$ cat src/rtl/servo_pkg.sv
// Shared defaults and the update-FSM state type for the servo command conditioner.
package servo_pkg;

  localparam int DFLT_CLK_HZ          = 50_000_000;
  localparam int DFLT_CNT_WIDTH       = 20;
  localparam int DFLT_FRAME_TICKS     = DFLT_CLK_HZ / 50;      // 20 ms
  localparam int DFLT_PULSE_MIN_TICKS = DFLT_CLK_HZ / 1_000;   // 1.0 ms
  localparam int DFLT_PULSE_MAX_TICKS = DFLT_CLK_HZ / 500;     // 2.0 ms
  localparam int DFLT_DEBOUNCE_TICKS  = DFLT_CLK_HZ / 1_000;   // 1 ms
  localparam int DFLT_SLEW_STEP       = DFLT_CLK_HZ / 10_000;

  typedef enum logic [1:0] {
    SETTLED   = 2'd0,
    RAMP_UP   = 2'd1,
    RAMP_DOWN = 2'd2
  } servo_state_e;

endpackage

$ cat src/rtl/sync_debounce.sv
// Two-flop synchronizer followed by a persistence debouncer for one asynchronous board input.
module sync_debounce
  import servo_pkg::*;
#(
  parameter int DEBOUNCE_TICKS = DFLT_DEBOUNCE_TICKS
) (
  input  logic clk_i,
  input  logic reset_i,
  input  logic async_i,
  output logic level_o
);

  localparam int CW = (DEBOUNCE_TICKS > 1) ? $clog2(DEBOUNCE_TICKS) : 1;

  logic          sync_p0;
  logic          sync_p1;
  logic [CW-1:0] cnt;

  // stage p0/p1: metastability filter
  always_ff @(posedge clk_i) begin
    if (reset_i) begin
      sync_p0 <= 1'b0;
      sync_p1 <= 1'b0;
    end else begin
      sync_p0 <= async_i;
      sync_p1 <= sync_p0;
    end
  end

  // stage p2: a new level is accepted only after DEBOUNCE_TICKS consecutive differing samples
  always_ff @(posedge clk_i) begin
    if (reset_i) begin
      cnt     <= '0;
      level_o <= 1'b0;
    end else if (sync_p1 != level_o) begin
      if (cnt == CW'(DEBOUNCE_TICKS - 1)) begin
        level_o <= sync_p1;
        cnt     <= '0;
      end else begin
        cnt <= cnt + 1'b1;
      end
    end else begin
      cnt <= '0;
    end
  end

endmodule

$ cat src/rtl/servo_cmd_conditioner.sv
// Servo command front end: synchronize/debounce the command input, then move the PWM width
// toward the selected target once per frame. `define SERVO_CMD_SLEW_EN limits each move to SLEW_STEP.
module servo_cmd_conditioner
  import servo_pkg::*;
#(
  parameter int CNT_WIDTH       = DFLT_CNT_WIDTH,
  parameter int FRAME_TICKS     = DFLT_FRAME_TICKS,
  parameter int PULSE_MIN_TICKS = DFLT_PULSE_MIN_TICKS,
  parameter int PULSE_MAX_TICKS = DFLT_PULSE_MAX_TICKS,
  parameter int DEBOUNCE_TICKS  = DFLT_DEBOUNCE_TICKS,
  parameter int SLEW_STEP       = DFLT_SLEW_STEP
) (
  input  logic                 clk_i,
  input  logic                 reset_i,
  input  logic                 comp_async_i,
  output logic [CNT_WIDTH-1:0] width_o,
  output logic                 width_valid_o,
  output logic                 frame_tick_o,
  output logic                 settled_o
);

  if ((PULSE_MIN_TICKS > PULSE_MAX_TICKS) ||
      (longint'(PULSE_MAX_TICKS) >= (longint'(1) << CNT_WIDTH)) ||
      (longint'(FRAME_TICKS) > (longint'(1) << CNT_WIDTH)) ||
      (SLEW_STEP < 1) || (DEBOUNCE_TICKS < 1)) begin : g_bad_cfg
    $error("servo_cmd_conditioner: inconsistent parameter set");
  end

`ifdef SERVO_CMD_SLEW_EN
  // One spare bit for the sum and one for sign keeps the ramp free of wrap-around.
  typedef logic signed [CNT_WIDTH+1:0] acc_t;

  function automatic acc_t widen(input logic [CNT_WIDTH-1:0] v);
    return $signed({2'b00, v});
  endfunction

  function automatic logic [CNT_WIDTH-1:0] sat_up(input logic [CNT_WIDTH-1:0] w,
                                                  input logic [CNT_WIDTH-1:0] t);
    acc_t sum;
    sum = widen(w) + acc_t'(SLEW_STEP);
    return (sum > widen(t)) ? t : sum[CNT_WIDTH-1:0];
  endfunction

  function automatic logic [CNT_WIDTH-1:0] sat_down(input logic [CNT_WIDTH-1:0] w,
                                                    input logic [CNT_WIDTH-1:0] t);
    acc_t diff;
    diff = widen(w) - acc_t'(SLEW_STEP);
    return (diff < widen(t)) ? t : diff[CNT_WIDTH-1:0];
  endfunction
`endif

  logic                 level_p2;
  logic [CNT_WIDTH-1:0] target;
  logic [CNT_WIDTH-1:0] frame_cnt;
  logic [CNT_WIDTH-1:0] width_nxt;
  logic                 vld_p3;
  servo_state_e         state, state_nxt;

  sync_debounce #(
    .DEBOUNCE_TICKS(DEBOUNCE_TICKS)
  ) u_sync_debounce (
    .clk_i  (clk_i),
    .reset_i(reset_i),
    .async_i(comp_async_i),
    .level_o(level_p2)
  );

  assign target       = level_p2 ? CNT_WIDTH'(PULSE_MAX_TICKS) : CNT_WIDTH'(PULSE_MIN_TICKS);
  assign frame_tick_o = (frame_cnt == CNT_WIDTH'(FRAME_TICKS - 1));
  assign settled_o    = (state == SETTLED);

  always_ff @(posedge clk_i) begin
    if (reset_i)           frame_cnt <= '0;
    else if (frame_tick_o) frame_cnt <= '0;
    else                   frame_cnt <= frame_cnt + 1'b1;
  end

  // A move also requires the live compare to agree, so a state one cycle stale after a
  // target change can never push width_o past the new target.
  always_comb begin
    state_nxt = SETTLED;
    width_nxt = width_o;
    vld_p3    = 1'b0;
    if (width_o < target)      state_nxt = RAMP_UP;
    else if (width_o > target) state_nxt = RAMP_DOWN;
    if (frame_tick_o) begin
      if ((state == RAMP_UP) && (width_o < target)) begin
        vld_p3 = 1'b1;
`ifdef SERVO_CMD_SLEW_EN
        width_nxt = sat_up(width_o, target);
`else
        width_nxt = target;
`endif
      end else if ((state == RAMP_DOWN) && (width_o > target)) begin
        vld_p3 = 1'b1;
`ifdef SERVO_CMD_SLEW_EN
        width_nxt = sat_down(width_o, target);
`else
        width_nxt = target;
`endif
      end
    end
  end

  // stage p3: registered width and its update strobe
  always_ff @(posedge clk_i) begin
    if (reset_i) begin
      state         <= SETTLED;
      width_o       <= CNT_WIDTH'(PULSE_MIN_TICKS);
      width_valid_o <= 1'b0;
    end else begin
      state         <= state_nxt;
      width_o       <= width_nxt;
      width_valid_o <= vld_p3;
    end
  end

endmodule

$ cat config.mk
export PLATFORM = asap7
export DESIGN_NAME = servo_cmd_conditioner
export DESIGN_NICKNAME = d
export VERILOG_FILES = /design/src/rtl/servo_pkg.sv /design/src/rtl/sync_debounce.sv /design/src/rtl/servo_cmd_conditioner.sv
export SDC_FILE = /design/constraint.sdc
export NUM_CORES = 1
export LEC_CHECK = 0
export BUFFER_PORTS_ARGS = -buffer_cell BUFx2_ASAP7_75t_R
export CAP_MARGIN = 30
export CORE_UTILIZATION = 35
export CORNER = TC
export CTS_CLUSTER_SIZE = 16
export DETAILED_ROUTE_END_ITERATION = 16
export PLACE_DENSITY_LB_ADDON = 0.1
export SLEW_MARGIN = 20
export SYNTH_ARGS = -nofsm -noshare
export SYNTH_HDL_FRONTEND = slang
export SYNTH_HIERARCHICAL = 1
export SYNTH_MINIMUM_KEEP_SIZE = 0
export SYNTH_SLANG_ARGS = --single-unit
export TNS_END_PERCENT = 10
$ cat constraint.sdc
# times in ps, capacitances in fF
create_clock -name clk_i -period 850 [get_ports clk_i]
set_input_delay 85 -clock clk_i [delete_from_list [all_inputs] [get_ports clk_i]]
set_output_delay 85 -clock clk_i [all_outputs]
set_load 2 [all_outputs]
$ cat asap7_excerpts/config.mk
# Excerpt of asap7/config.mk
# A value set with ?= is a default, which the design's own settings replace.
export DONT_USE_CELLS          = *x1p*_ASAP7* *xp*_ASAP7*
export DONT_USE_CELLS          += SDF* ICG*
export PLACE_DENSITY ?= 0.60
export MIN_ROUTING_LAYER       ?= M2
export MIN_CLK_ROUTING_LAYER   ?= M4
export MAX_ROUTING_LAYER       ?= M7
$ cat asap7_excerpts/tech.lef
# Excerpt of asap7/lef/asap7_tech_1x_201209.lef
LAYER M2
  TYPE ROUTING ;
  DIRECTION HORIZONTAL ;
  WIDTH 0.018 ;
  PITCH 0.045 0.036 ;
END M2
LAYER M3
  TYPE ROUTING ;
  DIRECTION VERTICAL ;
  PITCH 0.036 ;
  WIDTH 0.018 ;
END M3
LAYER M4
  TYPE ROUTING ;
  DIRECTION HORIZONTAL ;
  PITCH 0.048 ;
  WIDTH 0.024 ;
END M4
LAYER M5
  TYPE ROUTING ;
  DIRECTION VERTICAL ;
  PITCH 0.048 ;
  WIDTH 0.024 ;
END M5
LAYER M6
  TYPE ROUTING ;
  DIRECTION HORIZONTAL ;
  PITCH 0.064 ;
  WIDTH 0.032 ;
END M6
LAYER M7
  TYPE ROUTING ;
  DIRECTION VERTICAL ;
  PITCH 0.064 ;
  WIDTH 0.032 ;
  TYPE ROUTING ;
  DIRECTION VERTICAL ;
END M7
# Excerpt of asap7/lef/asap7sc7p5t_28_R_1x_220121a.lef
SITE asap7sc7p5t
  CLASS CORE ;
  SIZE 0.054 BY 0.270 ;
END asap7sc7p5t
$ cat asap7_excerpts/setRC.tcl
# Excerpt of asap7/setRC.tcl
# Resistance in kohm and capacitance in fF, per um of wire. Final timing uses extracted values instead.
set_layer_rc -layer M2 -resistance 4.62311E-02 -capacitance 1.84542E-01
set_layer_rc -layer M3 -resistance 3.63251E-02 -capacitance 1.53955E-01
set_layer_rc -layer M4 -resistance 2.03083E-02 -capacitance 1.89434E-01
set_layer_rc -layer M5 -resistance 1.93005E-02 -capacitance 1.71593E-01
set_layer_rc -layer M6 -resistance 1.18619E-02 -capacitance 1.76146E-01
set_layer_rc -layer M7 -resistance 1.25311E-02 -capacitance 1.47030E-01
set_wire_rc -signal -resistance 3.23151E-02 -capacitance 1.73323E-01
set_wire_rc -clock -resistance 5.13971E-02 -capacitance 1.44549E-01
$ cat asap7_excerpts/cells.lib
/* Excerpt of the cell library that the flow read, with its values unchanged. Cells: for some kinds
   of gate, the type with the most instances after synthesis (run 1). Some cells of the worst setup
   path after synthesis (run 1) are included. Delay tables are given for some arcs of that path, cut
   to the rows and columns near its slews and loads. Units and nominal conditions, the same in each
   file, are given once. Everything else is left out. */
/* asap7/lib/NLDM/asap7sc7p5t_INVBUF_RVT_TT_nldm_220122.lib.gz */
library (asap7sc7p5t_INVBUF_RVT_TT_nldm_211120) {
  delay_model : table_lookup;
  capacitive_load_unit (1,ff);
  leakage_power_unit : "1pW";
  time_unit : "1ps";
  voltage_unit : "1V";
  input_threshold_pct_fall : 50;
  input_threshold_pct_rise : 50;
  nom_temperature : 25;
  nom_voltage : 0.7;
  output_threshold_pct_fall : 50;
  output_threshold_pct_rise : 50;
  slew_lower_threshold_pct_fall : 10;
  slew_lower_threshold_pct_rise : 10;
  slew_upper_threshold_pct_fall : 90;
  slew_upper_threshold_pct_rise : 90;
  operating_conditions (PVT_0P7V_25C) {
    process : 1;
    temperature : 25;
    voltage : 0.7;
  }
  lu_table_template (delay_template_7x7_x1) {
    variable_1 : input_net_transition;
    variable_2 : total_output_net_capacitance;
  }
  cell (BUFx2_ASAP7_75t_R) {
    area : 0.0729;
    leakage_power () {
      value : 136.426;
    }
    pin (Y) {
      direction : output;
      function : "A";
      max_capacitance : 92.16;
    }
    pin (A) {
      direction : input;
      capacitance : 0.534279;
    }
  }
  cell (BUFx3_ASAP7_75t_R) {
    area : 0.08748;
    pin (Y) {
      direction : output;
      function : "A";
      max_capacitance : 92.16;
      timing () {
        related_pin : "A";
        timing_sense : positive_unate;
        timing_type : combinational;
        cell_fall (delay_template_7x7_x1) {
          index_1 ("10, 20");
          index_2 ("2.88, 5.76, 11.52");
          values ( \
            "20.5664, 24.3236, 30.9962", \
            "24.2364, 27.9728, 34.4761" \
          );
        }
      }
    }
    pin (A) {
      direction : input;
      capacitance : 0.62959;
    }
  }
  cell (INVx1_ASAP7_75t_R) {
    area : 0.04374;
    leakage_power () {
      value : 51.1588;
    }
    pin (Y) {
      direction : output;
      function : "!A";
      max_capacitance : 46.08;
    }
    pin (A) {
      direction : input;
      capacitance : 0.619928;
    }
  }
}
/* asap7/lib/NLDM/asap7sc7p5t_SEQ_RVT_TT_nldm_220123.lib */
library (asap7sc7p5t_SEQ_RVT_TT_nldm_220123) {
  cell (DFFHQNx1_ASAP7_75t_R) {
    area : 0.2916;
    leakage_power () {
      value : 229.737;
    }
    pin (QN) {
      direction : output;
      function : "IQN";
      max_capacitance : 46.08;
    }
    pin (CLK) {
      direction : input;
      capacitance : 0.474736;
    }
    pin (D) {
      direction : input;
      capacitance : 0.558822;
    }
    ff (IQN,IQNN) {
      clocked_on : "CLK";
      next_state : "!D";
    }
  }
}
/* asap7/lib/NLDM/asap7sc7p5t_SIMPLE_RVT_TT_nldm_211120.lib.gz */
library (asap7sc7p5t_SIMPLE_RVT_TT_nldm_211120) {
  lu_table_template (delay_template_7x7_x1) {
    variable_1 : input_net_transition;
    variable_2 : total_output_net_capacitance;
  }
  cell (AND3x1_ASAP7_75t_R) {
    area : 0.08748;
    leakage_power () {
      value : 100.76;
    }
    pin (Y) {
      direction : output;
      function : "(A * B * C)";
      max_capacitance : 46.08;
    }
    pin (A) {
      direction : input;
      capacitance : 0.589755;
    }
    pin (B) {
      direction : input;
      capacitance : 0.553015;
    }
    pin (C) {
      direction : input;
      capacitance : 0.55229;
    }
  }
  cell (AND3x2_ASAP7_75t_R) {
    area : 0.10206;
    pin (Y) {
      direction : output;
      function : "(A * B * C)";
      max_capacitance : 92.16;
      timing () {
        related_pin : "C";
        timing_sense : positive_unate;
        timing_type : combinational;
        cell_rise (delay_template_7x7_x1) {
          index_1 ("10, 20");
          index_2 ("1.44, 2.88, 5.76");
          values ( \
            "29.4697, 33.7003, 40.7189", \
            "31.2282, 35.4503, 42.4822" \
          );
        }
      }
    }
    pin (A) {
      direction : input;
      capacitance : 0.590458;
    }
    pin (B) {
      direction : input;
      capacitance : 0.550805;
    }
    pin (C) {
      direction : input;
      capacitance : 0.584114;
    }
  }
  cell (NAND2x1_ASAP7_75t_R) {
    area : 0.08748;
    leakage_power () {
      value : 91.2355;
    }
    pin (Y) {
      direction : output;
      function : "(!A) + (!B)";
      max_capacitance : 46.08;
      timing () {
        related_pin : "B";
        timing_sense : negative_unate;
        timing_type : combinational;
        cell_rise (delay_template_7x7_x1) {
          index_1 ("10, 20, 40");
          index_2 ("0.72, 1.44");
          values ( \
            "10.162, 13.1686", \
            "13.3084, 16.7799", \
            "17.7759, 22.5123" \
          );
        }
      }
    }
    pin (A) {
      direction : input;
      capacitance : 0.990183;
    }
    pin (B) {
      direction : input;
      capacitance : 0.990331;
    }
  }
  cell (OR5x1_ASAP7_75t_R) {
    area : 0.11664;
    pin (Y) {
      direction : output;
      function : "(A) + (B) + (C) + (D) + (E)";
      max_capacitance : 46.08;
      timing () {
        related_pin : "A";
        timing_sense : positive_unate;
        timing_type : combinational;
        cell_fall (delay_template_7x7_x1) {
          index_1 ("10, 20, 40, 80");
          index_2 ("0.72, 1.44");
          values ( \
            "37.5952, 42.1319", \
            "39.6662, 44.2094", \
            "45.0645, 49.4377", \
            "54.0777, 58.7202" \
          );
        }
      }
    }
    pin (A) {
      direction : input;
      capacitance : 0.516661;
    }
    pin (B) {
      direction : input;
      capacitance : 0.469667;
    }
    pin (C) {
      direction : input;
      capacitance : 0.468006;
    }
    pin (D) {
      direction : input;
      capacitance : 0.468636;
    }
    pin (E) {
      direction : input;
      capacitance : 0.505944;
    }
  }
}
== Use of the excerpt's cells after synthesis (run 1) ==
Instances and area
  DFFHQNx1: number 44, total area 12.830 µm²
  AND3x1: number 21, total area 1.837 µm²
  NAND2x1: number 21, total area 1.837 µm²
  BUFx2: number 20, total area 1.458 µm²
  INVx1: number 19, total area 0.831 µm²
  AND3x2: number 6, total area 0.612 µm²
  OR5x1: number 4, total area 0.467 µm²
  BUFx3: number 1, total area 0.087 µm²
  types not in the excerpt (25): number 100, total area 11.052 µm²
  all cells: number 236, total area 31.012 µm²

== Worst setup path after synthesis (run 1), arc by arc ==
OpenSTA, ideal clock, no wires.
Start of the path
  path kind: register to register
  launch clock arrival: 0.0 ps
Arcs
  DFFHQNx1: timing arc CLK -> QN, edge in and out rise -> fall, slew at the input 0.0 ps, fanout 5, load 3.59 fF, arc delay 60.3 ps
  OR5x1: timing arc A -> Y, edge in and out fall -> fall, slew at the input 39.5 ps, fanout 1, load 0.63 fF, arc delay 44.4 ps
  BUFx3: timing arc A -> Y, edge in and out fall -> fall, slew at the input 15.6 ps, fanout 6, load 4.57 fF, arc delay 24.8 ps
  OR4x1: timing arc C -> Y, edge in and out fall -> fall, slew at the input 15.0 ps, fanout 1, load 1.20 fF, arc delay 40.8 ps
  BUFx6f: timing arc A -> Y, edge in and out fall -> fall, slew at the input 17.9 ps, fanout 10, load 5.84 fF, arc delay 22.8 ps
  OR5x1: timing arc D -> Y, edge in and out fall -> fall, slew at the input 11.4 ps, fanout 2, load 1.53 fF, arc delay 51.1 ps
  NAND2x1: timing arc B -> Y, edge in and out fall -> rise, slew at the input 22.4 ps, fanout 1, load 0.58 fF, arc delay 13.2 ps
  AND3x2: timing arc C -> Y, edge in and out rise -> rise, slew at the input 17.2 ps, fanout 1, load 0.56 fF, arc delay 28.1 ps
End of the path
  arrival: 285.4 ps
  data required time: 829.8 ps
  slack: 544.4 ps

==> results of run 1 <==
==> final cells by class <==
class / instances / area share
tie: 12 / 0.0158
clock buffer: 8 / 0.0267
multi-input combinational: 147 / 0.459
timing repair buffer: 13 / 0.0285
inverter: 19 / 0.0250
tap: 68 / 0.0596
sequential: 44 / 0.385
==> synth_stat cells, drive strengths merged <==
| cell | n |
|---|---|
| AO21 | 3 |
| DFFHQN | 44 |
| OR4 | 10 |
| OR5 | 5 |
| XNOR2 | 2 |
| NAND2 | 21 |
| INV | 19 |
| BUF | 24 |
| TIELO | 1 |
| AND5 | 2 |
| OA21 | 1 |
| OA31 | 1 |
| OR2 | 4 |
| NAND3 | 1 |
| NOR2 | 5 |
| AND3 | 27 |
| AND4 | 14 |
| AND2 | 9 |
| NOR3 | 2 |
| OR3 | 18 |
| OA211 | 4 |
| OAI21 | 8 |
| AOI22 | 1 |
| TIEHI | 1 |
| AOI211 | 1 |
| AO31 | 1 |
| AO22 | 1 |
| XOR2 | 6 |
==> how the worst max path moves through the flow <==
stage,startpoint,to
floorplan,frame_cnt[0],frame_cnt[17]
global placement,frame_cnt[0],frame_cnt[17]
detailed placement,frame_cnt[0],frame_cnt[17]
CTS,frame_cnt[1],frame_tick_o
global route,frame_cnt[0],frame_tick_o
finish,frame_cnt[0],frame_tick_o
==> worst max-delay path, delay by kind of cell, from the launching register on <==
kind                   cells  cell delay, ps
buffers and inverters      1              20
flip-flops                 1              74
AND/OR/NAND/NOR            4             149
==> power groups by stage <==
| stage | logic, uW | registers, uW | clock network, uW |
|---|---|---|---|
| 6_report | 3.02 | 61.8 | 38.3 |
| 5_1_grt | 3.23 | 61.8 | 40.6 |
| 4_1_cts | 3.01 | 61.8 | 39.1 |
| 3_5_place_dp | 2.99 | 64.6 | 0 |
| 3_3_place_gp | 3.03 | 64.6 | 0 |
| 2_1_floorplan | 3.56 | 64.6 | 0 |
==> cells by family after synthesis <==
| group | synth area share |
|---|---|
| other | 0.00282 |
| buffers and inverters | 0.0907 |
| AOI/OAI and AO/OA | 0.0860 |
| DFF | 0.414 |
| and+or+nand+nor | 0.365 |
| xor gates and xnor gates | 0.0414 |
==> through the flow <==
| stage | cell area, um2 | util |
|---|---|---|
| finish | 33.3 | 0.388 |
| global route | 33.3 | 0.388 |
| CTS | 33.3 | 0.388 |
| detailed placement | 32.4 | 0.378 |
| global placement | 32.4 | 0.378 |
| floorplan | 31.4 | - |
==> flip-flops by register name, indices dropped and copies added, names as in the netlist <==
signal / cells
width_o: 2
u_sync_debounce/sync_p0: 1
width_valid_o: 1
u_sync_debounce/cnt: 16
u_sync_debounce/sync_p1: 1
frame_cnt: 20
u_sync_debounce/level_o: 1
state: 2
==> routing by layer <==
metal  vias to the layer above  GRT usage
M7                           -          0
M6                           0          0
M5                           0     0.0131
M4                          20     0.0153
M3                          53     0.0807
M2                        1030      0.114
M1                         809          -
==> results.sh, run 1 <==
export IMPL_status="finished clean"
export IMPL_die_h_um=11.4
export IMPL_num_vias=1912
export IMPL_gp_congestion=0.498
export IMPL_crit_required_ps=765
export IMPL_clkPwrFrac=0.371
export IMPL_cts_setup_buffers=0
export IMPL_numCtsBuffers=5
export IMPL_clock_latency_ps=57
export IMPL_cts_sinks=44
export IMPL_fmax_mhz=2590
export IMPL_yosysWarnings=33
export IMPL_slew_viol_final=0
export IMPL_highest_signal_layer="M5"
export IMPL_whs_path_depth=2
export IMPL_cts_tree="built"
export IMPL_cts_htree_levels=2
export IMPL_layout_drive_gt1_share=0.267
export IMPL_layout_common_cells="DFFHQNx1 (44), AND3x1 (21), NAND2x1 (21), INVx1 (19)"
export IMPL_hold_class="in -> reg"
export IMPL_final_seq_area_um2=12.8
export IMPL_cts_root_buf="BUFx2"
export IMPL_port_buffers=13
export IMPL_hp_start="reset_i"
export IMPL_yosysTopAreaCellShare=0.414
export IMPL_start_util=0.362
export IMPL_post_cts_resized=0
export IMPL_hpwl_um=329
export IMPL_synth_cells=236
export IMPL_overflow=0
export IMPL_synth_area_leaders="DFFHQNx1 (41%), AND3x1 (5.9%), NAND2x1 (5.9%)"
export IMPL_ioPinCount=26
export IMPL_p_sw_uw=22.8
export IMPL_peakVddDrop_mv=0.829
export IMPL_cp_max_fo=6
export IMPL_cts_clk_slew_worst_paths_ps=44
export IMPL_rsz0062_at_grt="false"
export IMPL_avgSynthCellArea_um2=0.131
export IMPL_wl_m4_um=19
export IMPL_hold_buffers=0
export IMPL_grt_pass1_wl_um=802
export IMPL_place_inst=303
export IMPL_startpoint_type="register"
export IMPL_final_net_count=245
export IMPL_synth_seq_cells=44
export IMPL_route_m3_wl_um=211
export IMPL_cp_arrival_ps=302
export IMPL_max_cap_violations=0
export IMPL_ant_nets=0
export IMPL_critPathKind="reg -> out"
export IMPL_crit_path_cell_trace="OR5x1, NOR2x1, AND3x1, AND2x2, BUFx2"
export IMPL_swShare=0.221
export IMPL_cp_slowest_cell="DFFHQNx1"
export IMPL_timing_final_ws_setup_ps=464
export IMPL_drt_iter0_markers=31
export IMPL_final_common_cell="DFFHQNx1"
export IMPL_m2_length_um=229
export IMPL_whs_endpoint="u_sync_debounce/sync_p1"
export IMPL_rr_worst_depth=5
export IMPL_r2r_start="frame_cnt[0]"
export IMPL_grt_max_degree=17
export IMPL_die_w_um=11.4
export IMPL_fin_worst_skew_ps=6.74
export IMPL_seq_area_frac_synth=0.414
export IMPL_diodes=0
export IMPL_tns_ps=0
export IMPL_syn_to_final_growth_pct=7.33
export IMPL_max_stage_delay_ps=74
export IMPL_preCtsSetupSlack_ps=528
export IMPL_p_seq_frac=0.599
export IMPL_core_um2=85.8
export IMPL_drc=0
export IMPL_cp_end_kind="primary output"
export IMPL_tightest_slew_ps=76.4
export IMPL_power_uw=103
export IMPL_finalSetupViolCount=0
export IMPL_slew_headroom=0.761
export IMPL_p_int_uw=80.3
export IMPL_via_per_inst=6.15
export IMPL_synth_cell_types=33
export IMPL_wl_per_cell_um=1.51
export IMPL_drt_pass1_iterations=2
export IMPL_finalHoldViolCount=0
export IMPL_min_period_ps=386
export IMPL_finalNonFillerCells=311
export IMPL_first_global_vias=1817
export IMPL_worstReg2RegEnd="frame_cnt[17]"
export IMPL_synth_top_cell_by_area="DFFHQNx1"
export IMPL_leakagePower_uw=0.0284
export IMPL_clock_tree_buffer_depth=2
export IMPL_syn_area_um2=31.0
export IMPL_routed_wl_um=471
export IMPL_holdWs_ps=38.2
export IMPL_filler_cell_count=450
export IMPL_timing_final_crit_share=0.455
export IMPL_dieArea_um2=130
export IMPL_rows=34
export IMPL_grtUsageTotal=0.0456
export IMPL_rrSetupSlack_ps=523
export IMPL_power_density_mw_per_mm2=3100
export IMPL_p_comb_frac=0.029
export IMPL_multi_input_area_um2=15.3
Note: power is estimated with default switching activity, not from simulation.
==> inputs of run 2 (changes only) <==
==> constraint.sdc (replaced) <==
# times in ps, capacitances in fF
create_clock -name clk_i -period 340 [get_ports clk_i]
set_input_delay 34 -clock clk_i [delete_from_list [all_inputs] [get_ports clk_i]]
set_output_delay 34 -clock clk_i [all_outputs]
set_load 2 [all_outputs]
==> results.sh, run 2 (synthesized netlist as in run 1, its figures left out) <==
export IMPL_die_h_um=11.4
export IMPL_dieArea_um2=130
export IMPL_p_comb_frac=0.039
export IMPL_path_depth=6
export IMPL_swShare=0.220
export IMPL_peakVddDrop_mv=1.78
export IMPL_drc=0
export IMPL_m2_length_um=235
export IMPL_cp_end_kind="primary output"
export IMPL_wl_per_cell_um=1.50
export IMPL_crit_path_cell_trace="OR5x1, BUFx3, NOR2x1, AND3x1, AND2x2, BUFx2"
export IMPL_p_sw_uw=57.1
export IMPL_cts_tree="built"
export IMPL_timing_final_crit_share=0.963
export IMPL_layout_common_cells="DFFHQNx1 (44), BUFx2 (22), AND3x1 (21), NAND2x1 (21), INVx1 (19)"
export IMPL_p_int_uw=202
export IMPL_startpoint_type="register"
export IMPL_filler_cell_count=430
export IMPL_max_stage_delay_ps=66
export IMPL_largest_registers="frame_cnt x20, u_sync_debounce/cnt x16"
export IMPL_gp_congestion=0.519
export IMPL_clock_tree_buffer_depth=2
export IMPL_start_util=0.362
export IMPL_min_period_ps=327
export IMPL_routed_wl_um=481
export IMPL_largest_reg_flops=20
export IMPL_drt_pass1_iterations=3
export IMPL_status="finished clean"
export IMPL_worstReg2RegEnd="frame_cnt[17]"
export IMPL_tightest_slew_ps=77.4
export IMPL_drt_iter0_markers=28
export IMPL_cp_arrival_ps=293
export IMPL_first_global_vias=1806
export IMPL_clock_latency_ps=55
export IMPL_numCtsBuffers=5
export IMPL_route_m3_wl_um=212
export IMPL_cts_clk_slew_worst_paths_ps=41
export IMPL_startpoint="frame_cnt[1]"
export IMPL_multi_input_area_um2=15.3
export IMPL_wl_m4_um=20
export IMPL_final_common_cell="DFFHQNx1"
export IMPL_final_seq_area_um2=12.8
export IMPL_place_inst=306
export IMPL_overflow=0
export IMPL_power_uw=260
export IMPL_rows=34
export IMPL_via_per_inst=5.92
export IMPL_finalHoldViolCount=0
export IMPL_ant_nets=0
export IMPL_cts_htree_levels=2
export IMPL_core_um2=85.8
export IMPL_max_cap_violations=0
export IMPL_fin_worst_skew_ps=4.96
export IMPL_finalNonFillerCells=321
export IMPL_clkPwrFrac=0.367
export IMPL_post_cts_resized=0
export IMPL_r2r_start="frame_cnt[2]"
export IMPL_hpwl_um=337
export IMPL_cp_max_fo=5
export IMPL_cp_num_buf_inv=2
export IMPL_critPathKind="reg -> out"
export IMPL_endpoint="frame_tick_o"
export IMPL_grtUsageTotal=0.0457
export IMPL_cts_sinks=44
export IMPL_grt_max_degree=17
export IMPL_fmax_mhz=3050
export IMPL_layout_drive_gt1_share=0.296
export IMPL_rr_worst_depth=5
export IMPL_final_net_count=255
export IMPL_slew_headroom=0.758
export IMPL_tns_ps=0
export IMPL_rrSetupSlack_ps=42
export IMPL_leakagePower_uw=0.0297
export IMPL_holdWs_ps=6.25
export IMPL_num_vias=1899
export IMPL_cp_slowest_cell="DFFHQNx1"
export IMPL_hp_start="comp_async_i"
export IMPL_power_density_mw_per_mm2=7610
export IMPL_largest_register="frame_cnt"
export IMPL_port_buffers=13
export IMPL_cts_root_buf="BUFx2"
export IMPL_slew_viol_final=0
export IMPL_critPathTopFamily="simple AND/OR/NAND/NOR gates"
export IMPL_syn_to_final_growth_pct=9.97
export IMPL_p_seq_frac=0.593
export IMPL_crit_required_ps=306
export IMPL_hold_class="in -> reg"
export IMPL_die_w_um=11.4
export IMPL_diodes=0
export IMPL_finalSetupViolCount=0
export IMPL_ioPinCount=26
export IMPL_grt_pass1_wl_um=803
## run 2: changes by cell type in the layout (fill, tap and decap cells not counted), sizes merged
cell | previous run | this run
BUF | 21 | 31
## run 2: worst register-to-register path: stages (launching register included)
cell and delay, ps:
DFFHQNx1 64, OR5x1 53, OR4x1 66, OR5x1 61, NAND2x1 14, AND3x2 28
## run 2: timing repair
| action | 4_1_cts | 5_1_grt |
|---|---|---|
| hold buffers | 4 | 0 |
| setup buffers | 0 | 3 |
| endpoints found under the setup margin | 0 | 1 |
| hold endpoints to repair | 3 | 0 |
## run 2: how the worst min path moves through the flow
stage | cells after the start | endpoint
after global placement | 1 | u_sync_debounce/sync_p1
after global routing | 3 | u_sync_debounce/sync_p0
after floorplan | 1 | u_sync_debounce/sync_p1
final | 3 | u_sync_debounce/sync_p0
after CTS | 3 | u_sync_debounce/sync_p0
after detailed placement | 1 | u_sync_debounce/sync_p1
## run 2: cell type report
class                           count  share of cell area
Multi-Input combinational cell    147               0.448
Sequential cell                    44               0.376
Clock buffer                        8              0.0261
Tap cell                           68              0.0581
Tie cell                           12              0.0154
Timing Repair Buffer               23              0.0517
Inverter                           19              0.0244
## run 2: stage by stage
| stage | utilization | setup slack [ps] | area, um2 |
|---|---|---|---|
| after floorplan | - | 34.4 | 31.4 |
| after global placement | 0.381 | 42.4 | 32.7 |
| after detailed placement | 0.381 | 40.2 | 32.7 |
| after CTS | 0.395 | 2.75 | 33.8 |
| after global routing | 0.398 | -0.761 | 34.1 |
| final | 0.398 | 12.6 | 34.1 |
## run 2: per-layer routing
metal  vias to the layer above  GRT usage  part of all wire
M1                         829          -                 -
M2                         987      0.115              0.49
M3                          65     0.0809              0.44
M4                          18     0.0147             0.042
M5                           0     0.0137             0.025
M6                           0          0                 0
M7                           -          0                 0
## run 2: power by group through the flow
stage                     clock (uW)  combinational, uW  sequential (uW)
after floorplan                    0               8.87              161
after global placement             0               8.39              161
after detailed placement           0               8.35              161
after CTS                       97.8               9.15              154
after global routing             101               10.9              154
final                           95.3               10.2              154
==> inputs of run 3 (changes only) <==
--- a/config.mk
+++ b/config.mk
@@ -5,12 +5,13 @@
 export SDC_FILE = /design/constraint.sdc
 export NUM_CORES = 1
 export LEC_CHECK = 0
-export BUFFER_PORTS_ARGS = -buffer_cell BUFx2_ASAP7_75t_R
+export BUFFER_PORTS_ARGS = -buffer_cell BUFx4_ASAP7_75t_R
 export CAP_MARGIN = 30
 export CORE_UTILIZATION = 35
 export CORNER = TC
 export CTS_CLUSTER_SIZE = 16
 export DETAILED_ROUTE_END_ITERATION = 16
+export HOLD_SLACK_MARGIN = 3.0
 export PLACE_DENSITY_LB_ADDON = 0.1
 export SLEW_MARGIN = 20
 export SYNTH_ARGS = -nofsm -noshare
==> results.sh, run 3 (synthesized netlist as in run 1, its figures left out) <==
export IMPL_top_usage_layer="M2"
export IMPL_grt_use_m4=0.0180
export IMPL_cts_tree="built"
export IMPL_use_m3=0.0800
export IMPL_critPathKind="reg -> out"
export IMPL_fmax_mhz=3070
export IMPL_final_common_cell="DFFHQNx1"
export IMPL_hp_start="comp_async_i"
export IMPL_wl_per_cell_um=1.50
export IMPL_clock_latency_ps=55
export IMPL_holdWs_ps=16.7
export IMPL_filler_cell_count=439
export IMPL_power_uw=242
export IMPL_m2_usage=0.116
export IMPL_dieArea_um2=130
export IMPL_gp_congestion=0.527
export IMPL_slew_headroom=0.751
export IMPL_drt_iter0_markers=39
export IMPL_drt_pass1_iterations=2
export IMPL_hold_class="in -> reg"
export IMPL_whs_endpoint="u_sync_debounce/sync_p0"
export IMPL_finalHoldViolCount=0
export IMPL_port_buffers=13
export IMPL_startpoint_type="register"
export IMPL_r2r_start="frame_cnt[3]"
export IMPL_cp_arrival_ps=291
export IMPL_cts_sinks=44
export IMPL_cp_max_fo=5
export IMPL_clock_tree_buffer_depth=2
export IMPL_final_net_count=254
export IMPL_start_util=0.362
export IMPL_cts_root_buf="BUFx2"
export IMPL_peakVddDrop_mv=2.03
export IMPL_via_per_inst=6.01
export IMPL_crit_required_ps=306
export IMPL_multi_input_area_um2=15.3
export IMPL_drc=0
export IMPL_grtUsageTotal=0.0467
export IMPL_largest_reg_flops=20
export IMPL_rrSetupSlack_ps=41
export IMPL_diodes=0
export IMPL_grt_max_degree=17
export IMPL_leakagePower_uw=0.0305
export IMPL_ant_nets=0
export IMPL_overflow=0
export IMPL_layout_common_cells="DFFHQNx1 (44), AND3x1 (21), NAND2x1 (21), INVx1 (19), OR3x1 (18)"
export IMPL_hpwl_um=341
export IMPL_max_cap_violations=0
export IMPL_tns_ps=0
export IMPL_power_density_mw_per_mm2=7090
export IMPL_ioPinCount=26
export IMPL_slew_viol_final=0
export IMPL_worstReg2RegEnd="frame_cnt[17]"
export IMPL_num_vias=1916
export IMPL_timing_final_crit_share=0.957
export IMPL_crit_path_cell_trace="OR5x1, BUFx3, NOR2x1, AND3x1, AND2x2, BUFx4"
export IMPL_rsz0062_at_grt="false"
export IMPL_largest_registers="frame_cnt x20, u_sync_debounce/cnt x16"
export IMPL_die_h_um=11.4
export IMPL_syn_to_final_growth_pct=10.2
export IMPL_largest_register="frame_cnt"
export IMPL_grt_pass1_wl_um=811
export IMPL_first_global_vias=1813
export IMPL_rr_worst_depth=5
export IMPL_cp_slowest_cell="DFFHQNx1"
export IMPL_die_w_um=11.4
export IMPL_routed_wl_um=477
export IMPL_final_seq_area_um2=12.8
export IMPL_max_stage_delay_ps=64
export IMPL_core_um2=85.8
export IMPL_fin_worst_skew_ps=5.51
export IMPL_cp_end_kind="primary output"
export IMPL_finalSetupViolCount=0
export IMPL_place_area_um2=33.0
export IMPL_finalInstanceArea_um2=34.2
export IMPL_cts_clk_slew_worst_paths_ps=38
export IMPL_status="finished clean"
export IMPL_layout_drive_gt1_share=0.291
export IMPL_numCtsBuffers=5
export IMPL_cts_htree_levels=2
export IMPL_rows=34
export IMPL_tightest_slew_ps=79.8
export IMPL_whs_path_depth=3
export IMPL_min_period_ps=325
[run 3: final cells by class]
class,count,share of cell area
multi-input combinational,147,0.447
sequential,44,0.376
timing repair buffer,22,0.0606
tap,68,0.0580
inverter,19,0.0243
clock buffer,7,0.0188
tie,12,0.0154
[run 3: worst max-delay path by stage]
stage | start | to | cells after the start
floorplan | frame_cnt[0] | frame_cnt[17] | 7
global placement | frame_cnt[0] | frame_cnt[17] | 5
detailed placement | frame_cnt[0] | frame_cnt[17] | 5
CTS | frame_cnt[2] | frame_tick_o | 6
global route | frame_cnt[3] | frame_tick_o | 6
finish | frame_cnt[3] | frame_tick_o | 6
[run 3: stage by stage]
step | utilization | instances | setup slack [ps]
2_1_floorplan | - | 246 | 34.4
3_3_place_gp | 0.385 | 306 | 42.7
3_5_place_dp | 0.385 | 306 | 38.9
4_1_cts | 0.396 | 317 | 2.11
5_1_grt | 0.398 | 319 | 0.469
6_report | 0.398 | 319 | 14.6
[run 3: layer usage]
layer	vias up	routed length, um
M5	0	13
M2	1006	232
M1	826	-
M4	19	21
M6	0	0
M3	65	210
M7	-	0
[run 3: report_power, final]
| group | total [uW] | internal, uW | switching (uW) |
|---|---|---|---|
| clock network | 78.1 | 30.2 | 47.9 |
| logic | 10.1 | 4.29 | 5.79 |
| registers | 154 | 153 | 0.779 |
[run 3: repair_timing]
item                                    CTS  global route
setup buffers                             2             1
endpoints found under the hold margin     3             1
gates resized for setup                   0             0
hold buffers                              2             1
endpoints found under the setup margin    1             1
pin swaps                                 0             2
[run 3: critical path, delay by kind of cell (launching register included)]
family                 cells  cell delay (ps)
buffers and inverters      2               50
flip-flops                 1               64
AND/OR/NAND/NOR            4              122
